<file path="src/rtl/wb_pkg.sv">
// Shared constants for the writeback scheduler and its arbiter.
package wb_pkg;
    localparam int XLEN         = 32;
    localparam int REG_AW       = 5;
    localparam int NREG         = 32;
    localparam int NREQ_DEFAULT = 3;

    // Writeback source indices in the request vectors.
    localparam int SRC_ALU = 0;
    localparam int SRC_LSU = 1;
    localparam int SRC_MDU = 2;
endpackage

</file>
<file path="src/rtl/rr_arbiter.sv">
// Round-robin arbiter: grants the lowest valid index at or after the pointer
// (wrapping), and moves the pointer past the winner when the grant is taken.
module rr_arbiter #(
    parameter int N = 3,
    localparam int PW = (N > 1) ? $clog2(N) : 1
) (
    input  logic          clk,
    input  logic          rst_,
    input  logic [N-1:0]  i_valid,
    input  logic          i_advance,
    output logic [N-1:0]  o_grant,
    output logic [PW-1:0] o_ptr
);
    logic [PW-1:0] r_ptr;
    logic [PW-1:0] w_gidx;
    logic [N-1:0]  w_grant;
    logic          w_found;

    function automatic int wrap(input int a);
        return (a >= N) ? a - N : a;
    endfunction

    // Search from the pointer upward, wrapping, and take the first valid source.
    always_comb begin
        w_grant = '0;
        w_gidx  = '0;
        w_found = 1'b0;
        for (int k = 0; k < N; k++) begin
            if (!w_found && i_valid[wrap(int'(r_ptr) + k)]) begin
                w_found                          = 1'b1;
                w_grant[wrap(int'(r_ptr) + k)]   = 1'b1;
                w_gidx                           = PW'(wrap(int'(r_ptr) + k));
            end
        end
    end

    // Pointer moves to one past the winner only on a taken grant.
    always_ff @(posedge clk or negedge rst_) begin
        if (!rst_) begin
            r_ptr <= '0;
        end else if (i_advance && w_found) begin
            r_ptr <= (w_gidx == PW'(N - 1)) ? '0 : w_gidx + PW'(1);
        end
    end

    assign o_grant = w_grant;
    assign o_ptr   = r_ptr;
endmodule

</file>
<file path="src/rtl/wb_sched.sv">
// Writeback scheduler: arbitrates NREQ result sources onto the single register
// file write port through a registered output stage, and keeps the busy
// scoreboard of destination registers reserved at issue.
module wb_sched
    import wb_pkg::*;
#(
    parameter int NREQ = NREQ_DEFAULT
) (
    input  logic                   clk,
    input  logic                   rst_,
    input  logic [NREQ-1:0]        req_valid_i,
    input  logic [REG_AW*NREQ-1:0] req_addr_i,
    input  logic [XLEN*NREQ-1:0]   req_data_i,
    output logic [NREQ-1:0]        req_ready_o,
    output logic                   we_o,
    output logic [REG_AW-1:0]      waddr_o,
    output logic [XLEN-1:0]        wdata_o,
    input  logic                   rsv_i,
    input  logic [REG_AW-1:0]      rsv_addr_i,
    output logic                   rsv_ok_o,
    input  logic [REG_AW-1:0]      raddr1_i,
    input  logic [REG_AW-1:0]      raddr2_i,
    output logic                   hz1_o,
    output logic                   hz2_o,
    output logic [NREG-1:0]        busy_o
);
    localparam int PW = (NREQ > 1) ? $clog2(NREQ) : 1;

    // Handshake: a source result is consumed on a clk edge where req_valid_i[i]
    // and req_ready_o[i] are both high; the register file never stalls, so
    // every grant is a consumption.
    logic [NREQ-1:0]   w_grant;
    logic [PW-1:0]     w_ptr;
    logic              w_any;
    logic [REG_AW-1:0] w_gnt_addr;
    logic [XLEN-1:0]   w_gnt_data;
    logic [NREG-1:0]   w_busy_nxt;

    logic              r_we;
    logic [REG_AW-1:0] r_waddr;
    logic [XLEN-1:0]   r_wdata;
    logic [NREG-1:0]   r_busy;

    rr_arbiter #(.N(NREQ)) u_arb (
        .clk       (clk),
        .rst_      (rst_),
        .i_valid   (req_valid_i),
        .i_advance (w_any),
        .o_grant   (w_grant),
        .o_ptr     (w_ptr)
    );

    assign w_any = |w_grant;

    // Select the granted source's address and data.
    always_comb begin
        w_gnt_addr = '0;
        w_gnt_data = '0;
        for (int i = 0; i < NREQ; i++) begin
            if (w_grant[i]) begin
                w_gnt_addr = req_addr_i[REG_AW*i +: REG_AW];
                w_gnt_data = req_data_i[XLEN*i +: XLEN];
            end
        end
    end

    // Output register; writes to x0 are consumed but never reach the file.
    always_ff @(posedge clk or negedge rst_) begin
        if (!rst_) begin
            r_we    <= 1'b0;
            r_waddr <= '0;
            r_wdata <= '0;
        end else begin
            r_we <= w_any && (w_gnt_addr != '0);
            if (w_any && (w_gnt_addr != '0)) begin
                r_waddr <= w_gnt_addr;
                r_wdata <= w_gnt_data;
            end
        end
    end

    assign rsv_ok_o = (rsv_addr_i == '0) | ~r_busy[rsv_addr_i]
                    | (r_we & (r_waddr == rsv_addr_i));

    // Scoreboard update: the write in flight clears, a new reservation sets
    // (and wins over a clear of the same register); x0 is never busy.
    always_comb begin
        w_busy_nxt = r_busy;
        if (r_we) begin
            w_busy_nxt[r_waddr] = 1'b0;
        end
        if (rsv_i && rsv_ok_o && (rsv_addr_i != '0)) begin
            w_busy_nxt[rsv_addr_i] = 1'b1;
        end
        w_busy_nxt[0] = 1'b0;
    end

    // Scoreboard register.
    always_ff @(posedge clk or negedge rst_) begin
        if (!rst_) begin
            r_busy <= '0;
        end else begin
            r_busy <= w_busy_nxt;
        end
    end

    // A register being written this cycle is forwarded, so it is not a hazard.
    assign hz1_o = r_busy[raddr1_i] & ~(r_we & (r_waddr == raddr1_i));
    assign hz2_o = r_busy[raddr2_i] & ~(r_we & (r_waddr == raddr2_i));

    assign req_ready_o = w_grant;
    assign we_o        = r_we;
    assign waddr_o     = r_waddr;
    assign wdata_o     = r_wdata;
    assign busy_o      = r_busy;

    a_grant_onehot: assert property (@(posedge clk) disable iff (!rst_) $onehot0(w_grant));
    a_grant_valid:  assert property (@(posedge clk) disable iff (!rst_) ((w_grant & ~req_valid_i) == '0));
    a_ptr_range:    assert property (@(posedge clk) disable iff (!rst_) (int'(w_ptr) < NREQ));
endmodule

</file>
<file path="config.mk">
export PLATFORM = asap7
export DESIGN_NAME = wb_sched
export DESIGN_NICKNAME = d
export VERILOG_FILES = /design/src/rtl/wb_pkg.sv /design/src/rtl/rr_arbiter.sv /design/src/rtl/wb_sched.sv
export SDC_FILE = /design/constraint.sdc
export NUM_CORES = 1
export LEC_CHECK = 0
export ABC_AREA = 1
export BUFFER_PORTS_ARGS = -buffer_cell BUFx4_ASAP7_75t_R
export CAP_MARGIN = 20
export CORE_UTILIZATION = 55
export CORNER = BC
export DETAILED_ROUTE_END_ITERATION = 10
export GPL_ROUTABILITY_DRIVEN = 0
export PLACE_DENSITY = 0.84
export SKIP_CTS_REPAIR_TIMING = 1
export SLEW_MARGIN = 10
export SYNTH_ARGS = -nofsm -noshare
export SYNTH_HDL_FRONTEND = slang
export SYNTH_HIERARCHICAL = 1
export SYNTH_MINIMUM_KEEP_SIZE = 0
export SYNTH_SLANG_ARGS = --single-unit
</file>
<file path="constraint.sdc">
# times in ps, capacitances in fF
create_clock -name clk -period 380 [get_ports clk]
set_input_delay 57 -clock clk [delete_from_list [all_inputs] [get_ports clk]]
set_output_delay 57 -clock clk [all_outputs]
set_load 1 [all_outputs]
</file>
# == Word-level counts from Yosys, hierarchy flattened ==
# Cells that the tools add are included.
# totals
word_cells,108
output_inout_bits,76
mem_bits_rw,0
latch_bits,0
mem_count,0
register_bits,71
romBits,0
# classes
mux,46
n_addsub,6
div,0
multipliers,0
magnitude_cmp,15
eq_ne,4
shift,0
n_reduce_logical,17
n_bitwise,15
# ops
cell,count
$mux W32,8
$ge A32 B1 Y1 const B,3
$lt A32 B4 Y1 const B,3
$ge A32 B3 Y1 const B,2
$sub A32 B3 Y32 const B,2
$and A32 B32 Y32,1
$not A32 Y32,1
$or A32 B32 Y32,1
$lt A5 B6 Y1 const B,4
$mux W1,17
$bmux W1 S5,3
$eq A5 B5 Y1,3
$mux W5,3
$logic_and A1 B1 Y1,11
$demux W1 S5,2
$ge A5 B1 Y1 const B,2
$reduce_bool A5 Y1,2
$mux W3,3
$mux W2,4
$bmux W1 S2,3
$demux W1 S2,3
$or A3 B3 Y3,2
$and A1 B1 Y1,5
$logic_not A5 Y1,1
10 further kinds,14

# == Longest topological paths before layout ==
# Gate-level depths: netlist of run 1.
# depth
depth_word,17
depth_mapped,19
mapped_depth_nobuf,16

# == Hierarchy ==
# Netlist of run 1, hierarchy kept.
# modules_own_cells
mod,cells_each,area_each_um2,seq_area_each_um2,instances
wb_sched,782,91.067,26.157,1
rr_arbiter,43,5.059,0.758,1

# == Worst setup path before layout of run 1 ==
# Ideal clock, no wire load.
# synth_path
path_type,register -> register
startpoint,"register u_arb.r_ptr[1], in the netlist u_arb/o_ptr[1]"
endpoint,"register r_wdata[0], in the netlist wdata_o[0]"
synth_period_minus_slack_ps,320.7
setup_time_ps,15.1
required_ps,364.9
stages_incl_launch_ff,17
slack_ps,59.3
t_arrival_ps,305.7
cell_sequence,DFFASRHQNx1 BUFx6f XOR2x1 INVx3 NAND2x1 NAND2x2 NOR2x2 AO221x1 INVx2 NOR2x1 AO22x1 AOI21x1 AND2x2 BUFx3 BUFx2 NAND3x1 NAND2x1
# synth_via
elab_chain_len,17
word_cells_on_any_way,55
# synth_lines
item,line,rtl
from (decl),rr_arbiter.sv:14,logic [PW-1:0] r_ptr;
from (signal assigned),rr_arbiter.sv:42,r_ptr <= (w_gidx == PW'(N - 1)) ? '0 : w_gidx + PW'(1);
"parallel branches: the longest is 11 deep, another holds $sub A32 B3 Y32",n/a,
$mux W3 *,rr_arbiter.sv:29,if (!w_found && i_valid[wrap(int'(r_ptr) + k)]) begin
net req_ready_o[0],wb_sched.sv:14,"output logic [NREQ-1:0] req_ready_o,"
$mux W5 (3 in series),wb_sched.sv:60,if (w_grant[i]) begin
$reduce_bool A5 Y1,wb_sched.sv:75,if (w_any && (w_gnt_addr != '0)) begin
$logic_and A1 B1 Y1,wb_sched.sv:75,
to (signal assigned),wb_sched.sv:77,r_wdata <= w_gnt_data;
to (decl),wb_sched.sv:41,logic [XLEN-1:0] r_wdata;
# Mark *: on every way through the listed nets, which the timed path passes. The select of a mux whose other input is x is not followed.
# A chain may end at the register's enable or synchronous reset.

# == Final worst setup path of run 1 ==
# layout_path
startpoint,"register u_arb.r_ptr[1], in the netlist u_arb/o_ptr[1]"
endpoint,output req_ready_o[1]
# layout_via
elab_chain_len,12
word_cells_on_any_way,46
# layout_lines
item,line
"parallel branches: the longest is 11 deep, another holds $sub A32 B3 Y32",n/a
$mux W3 *,rr_arbiter.sv:29
to (decl),wb_sched.sv:14
# Every way passes the cells marked *. The select of a mux whose other input is x is not followed.

==> impl_metrics.json, run 1 <==
{
  "critical_path.endpoint": "req_ready_o[1]",
  "design.core.area_um2": 171,
  "htree_levels": 3,
  "max-slew-margin-rel_pct": 51.1,
  "ys_seq_area_share_pct": 28.0,
  "syn_inst": 825,
  "yosys_warnings": 33,
  "initial_core_util_pct": 56.3,
  "wl_m4_um": 359,
  "crit_path_end_kind": "primary output",
  "hp-class": "in2async",
  "status": "complete, no violations",
  "yosysTopAreaCell": "DFFASRHQNx1",
  "power.leakage_uw": 0.0686,
  "cts.reportedPaths.clkPinSlew_ps": 17,
  "avgSynthCellArea_um2": 0.117,
  "io_buffers": 206,
  "ys_types": 36,
  "drive_gt1_share_pct": 32.6,
  "hold-worst-slack_ps": 28.9,
  "r2r_slack_ps": 23,
  "antenna_cells": 0,
  "vias": 7980,
  "rsz0062_at_grt": "no",
  "antenna_left": 0,
  "startpoint": "u_arb/o_ptr[1]",
  "critPathMaxFanout": 35,
  "peakVddDrop_mv": 14.4,
  "critPathLaunchType": "flip-flop",
  "rows": 48,
  "setup_slack_ps": 18.5,
  "r2r-end": "wdata_o[24]",
  "place_area_um2": 119,
  "place_hpwl_um": 1870,
  "tritoncts": "built",
  "die-height_um": 15.2,
  "rr_worst_depth": 16,
  "synth_area_leaders": "DFFASRHQNx1, NAND2x1, AO21x1",
  "utilization_pct": 71.1,
  "crit_required_ps": 323,
  "ys_ff_latch": 71,
  "wl_m3_um": 1070,
  "fin_worst_skew_ps": 3.47,
  "netlist_area_um2": 96.1,
  "setup_violations": 0,
  "totalWireLength_um": 2340,
  "track_usage_pct": 12.3,
  "wl_per_cell_um": 2.00,
  "grt_overflow_total": 0,
  "crit_type": "reg2out",
  "grt_pass1_vias": 7379,
  "clock.fmax_ghz": 2.77,
  "r2r_start": "u_arb/o_ptr[1]",
  "max_cap_viol_count": 0,
  "cp.arrival_ps": 305,
  "dieArea_um2": 232,
  "root_buffer": "BUFx4",
  "dpl_worst_slack_ps": 27.7,
  "slew_violations": 0,
  "wl_m2_um": 825,
  "drc_errors": 0,
  "clk_latency_ps": 48,
  "grt_max_degree": 72,
  "worst_slew_pin_slew_ps": 156,
  "synth_top_area_share_pct": 28.0,
  "fp.dieW_um": 15.2,
  "dr.pass1.iters": 4,
  "tns_ps": 0,
  "numCtsBuffers": 9,
  "hold_violations": 0,
  "fin_crit_ps": 362,
  "drt-vias-per-instance": 6.82,
  "io-pin-count": 208,
  "syn_to_final_growth_pct": 26.3,
  "grt_first_pass_wirelength_um": 3700,
  "p_per_area_nw_per_um2": 24200,
  "clk_path_buf_depth": 2,
  "fin_crit_sh_pct": 95.1,
  "nets": 1201,
  "clock_sinks": 71,
  "design_area_um2": 121,
  "drtIter0Drc": 184
}
[synth_stat cells]
| library cell | instances |
|---|---|
| XOR2x2 | 6 |
| INVx5 | 1 |
| NOR3x1 | 1 |
| OR3x1 | 3 |
| AO221x1 | 1 |
| OAI21x1 | 66 |
| TIELOx1 | 1 |
| NAND2x1 | 126 |
| XOR2x1 | 1 |
| AND2x2 | 38 |
| BUFx3 | 6 |
| DFFASRHQNx1 | 71 |
| AO22x1 | 6 |
| OA211x2 | 2 |
| AND5x1 | 1 |
| NOR2x2 | 4 |
| AO21x2 | 1 |
| NAND3x1 | 35 |
| OR4x1 | 2 |
| TIEHIx1 | 2 |
| NAND2x2 | 4 |
| NOR2x1 | 59 |
| XNOR2x2 | 6 |
| BUFx2 | 38 |
| INVx3 | 1 |
| OR5x1 | 3 |
| INVx1 | 101 |
| AO21x1 | 108 |
| INVx2 | 4 |
| AOI21x1 | 16 |
| OA21x2 | 46 |
| INVx4 | 1 |
| OA22x2 | 1 |
| AND3x1 | 50 |
| BUFx6f | 11 |
| OAI22x1 | 2 |
[sequential cells by signal (all words and copies together) (netlist names)]
register     flops
we_o             1
waddr_o          5
wdata_o         32
busy_o          31
u_arb/o_ptr      2
[layer usage]
metal	share of wire, %	vias to the layer above	GRT usage [%]
M4	15	87	6.32
M6	0	0	0
M3	46	612	23.2
M7	0	-	0
M5	3.4	0	3.04
M1	-	3094	-
M2	35	4187	28.2
[area by class of cell]
cell class / instances / area, um2
repair buffers: 219 / 22.5
clock buffers: 12 / 1.56
clock inverters: 4 / 0.306
inverters: 108 / 4.91
multi-input cells: 588 / 59.3
flip-flops and latches: 71 / 26.9
fillers: 945 / 49.4
tie cells: 72 / 3.15
well taps: 96 / 2.80
[metrics by stage]
stage | power, uW | std cells
after floorplan | 2310 | 894
after global placement | 2700 | 1154
after detailed placement | 2720 | 1154
after CTS | 2940 | 1170
after global routing | 3040 | 1170
final | 2940 | 1170
[placed cells by master (no fill, tap or decap), types with 2 or more instances in the layout]
master | netlist | routed
NAND2x1 | 126 | 126
OAI21x1 | 66 | 66
OR5x1 | 3 | 3
AO21x1 | 108 | 108
NOR2x2 | 4 | 4
OAI22x1 | 2 | 2
XNOR2x2 | 6 | 6
DFFASRHQNx1 | 71 | 71
INVx3 | 1 | 4
INVx2 | 4 | 4
OR4x1 | 2 | 2
BUFx6f | 11 | 5
BUFx3 | 6 | 8
XOR2x2 | 6 | 6
BUFx12 | 0 | 2
AND3x1 | 50 | 50
AO22x1 | 6 | 6
AOI21x1 | 16 | 16
INVx4 | 1 | 2
OA211x2 | 2 | 2
INVx1 | 101 | 101
NAND3x1 | 35 | 35
TIEHIx1 | 2 | 71
NAND2x2 | 4 | 4
OR3x1 | 3 | 3
BUFx4 | 0 | 215
AND2x2 | 38 | 38
OA21x2 | 46 | 46
NOR2x1 | 59 | 59
[cells by family after synthesis]
family | count (synthesis) | share of synthesized area (%)
compound gates | 249 | 26.4
other cells | 3 | 0.137
xor+xnor | 13 | 2.18
flops | 71 | 28.0
buf+inv | 163 | 10.2
simple gates | 326 | 33.0
[worst min path at each step]
stage	to	slack, ps	cells after the start
after floorplan	busy_o[10]	40	0
after global placement	busy_o[1]	46	2
after detailed placement	busy_o[1]	48	2
after CTS	wdata_o[10]	35	1
after global routing	wdata_o[10]	32	1
final	wdata_o[10]	29	1
[critical path, stage by stage, from the launching register on]
cell and delay, ps:
DFFASRHQNx1 74, XOR2x1 34, INVx3 12, NAND2x1 10
NAND2x2 12, NOR2x2 10, AOI21x1 18, NAND2x2 18
BUFx3 34, BUFx4 31
[report_power, final]
part,switching (uW),internal [uW]
Clock,106,109
Combinational,1130,951
Sequential,160,478
Total,1400,1540
(Power assumes the default switching activity.)
==> run 2: changes to the inputs <==
--- a/config.mk
+++ b/config.mk
@@ -12,6 +12,7 @@
 export CORNER = BC
 export DETAILED_ROUTE_END_ITERATION = 10
 export GPL_ROUTABILITY_DRIVEN = 0
+export MAX_ROUTING_LAYER = M5
 export PLACE_DENSITY = 0.84
 export SKIP_CTS_REPAIR_TIMING = 1
 export SLEW_MARGIN = 10
==> impl_metrics.json, run 2 (synthesized netlist as in run 1, its figures left out) <==
{
  "status": "complete, no violations",
  "p_per_area_nw_per_um2": 24300,
  "dpl_worst_slack_ps": 27.6,
  "hp-class": "in2async",
  "vias": 8005,
  "power.leakage_uw": 0.0688,
  "root_buffer": "BUFx4",
  "fp.dieW_um": 15.2,
  "rows": 48,
  "initial_core_util_pct": 56.3,
  "fin_crit_ps": 365,
  "fin_crit_sh_pct": 96.2,
  "numCtsBuffers": 9,
  "setup_slack_ps": 14.6,
  "design.core.area_um2": 171,
  "critPathLaunchType": "flip-flop",
  "drtIter0Drc": 206,
  "worst_slew_pin_slew_ps": 166,
  "clk_path_buf_depth": 2,
  "crit_path_end_kind": "primary output",
  "totalWireLength_um": 2340,
  "setup_violations": 0,
  "clk_latency_ps": 49,
  "max-slew-margin-rel_pct": 48.2,
  "io_buffers": 206,
  "wl_per_cell_um": 2.00,
  "drive_gt1_share_pct": 32.6,
  "rsz0062_at_grt": "no",
  "grt_overflow_total": 0,
  "cts.reportedPaths.clkPinSlew_ps": 18,
  "tns_ps": 0,
  "clock.fmax_ghz": 2.74,
  "dr.pass1.iters": 4,
  "layout_common_cells": "BUFx4, NAND2x1, AO21x1, INVx1",
  "cp.arrival_ps": 308,
  "die-height_um": 15.2,
  "tritoncts": "built",
  "io-pin-count": 208,
  "htree_levels": 3,
  "syn_to_final_growth_pct": 26.5,
  "antenna_cells": 0,
  "crit_required_ps": 323,
  "slew_violations": 0,
  "max_cap_viol_count": 0,
  "grt_pass1_vias": 7503,
  "largest_reg_flops": 32,
  "antenna_left": 0,
  "layout_commonest_cell": "BUFx4",
  "fin_worst_skew_ps": 4.33,
  "crit_type": "reg2out",
  "hold_violations": 0,
  "place_hpwl_um": 1870,
  "dieArea_um2": 232,
  "drt-vias-per-instance": 6.84,
  "grt_first_pass_wirelength_um": 3700,
  "nets": 1201,
  "peakVddDrop_mv": 10.8,
  "grt_max_degree": 72,
  "critPathMaxFanout": 35,
  "clock_sinks": 71,
  "track_usage_pct": 16.1,
  "drc_errors": 0
}
run 2: path summary, 6_finish.rpt:
| check | from | cells past startpoint | slack (ps) | endpoint |
|---|---|---|---|---|
| min in group clk | req_addr_i[13] | 4 | 40 | waddr_o[3] |
| min reg2reg | busy_o[1] | 2 | 47 | busy_o[1] |
| max reg2reg | u_arb/o_ptr[1] | 16 | 18 | wdata_o[9] |
| min | rst_ | 1 | 24 | wdata_o[10] |
| max in group asynchronous | rst_ | 1 | 310 | busy_o[4] |
| max | u_arb/o_ptr[1] | 9 | 15 | req_ready_o[1] |
run 2: layer usage:
metal	up-vias	global-route usage [%]	routed length, um
M7	-	-	0
M5	0	2.93	75
M3	578	23.3	1070
M2	4256	28.8	865
M1	3093	-	-
M4	78	5.74	322
M6	0	-	0
run 2: final cells by class:
type | count | area, um2
clock buffer | 13 | 1.85
clock inverter | 3 | 0.233
fill | 940 | 49.2
inverter | 108 | 4.91
multi-input combinational | 588 | 59.3
sequential | 71 | 26.9
tap | 96 | 2.80
tie | 72 | 3.15
timing repair buffer | 219 | 22.5
run 2: metrics by stage:
step | util [%] | area (um2) | hold WS (ps) | instances | power, uW
6_report | 71.2 | 122 | 23.5 | 1170 | 2960
5_1_grt | 71.2 | 122 | 33.8 | 1170 | 3070
4_1_cts | 71.2 | 122 | 35.6 | 1170 | 2960
3_5_place_dp | 70.0 | 119 | 46.8 | 1154 | 2720
3_3_place_gp | 70.0 | 119 | 46.5 | 1154 | 2700
2_1_floorplan | - | 99.1 | 40.1 | 894 | 2310
run 2: power breakdown:
group          switching (uW)  internal, uW
Clock                     104           131
Sequential                158           478
Combinational            1130           951
run 2: critical path, stage by stage (launching register included):
cell	delay, ps
DFFASRHQNx1	74
XOR2x1	35
INVx3	12
NAND2x1	10
NAND2x2	12
NOR2x2	11
AOI21x1	18
NAND2x2	18
BUFx3	34
BUFx4	31
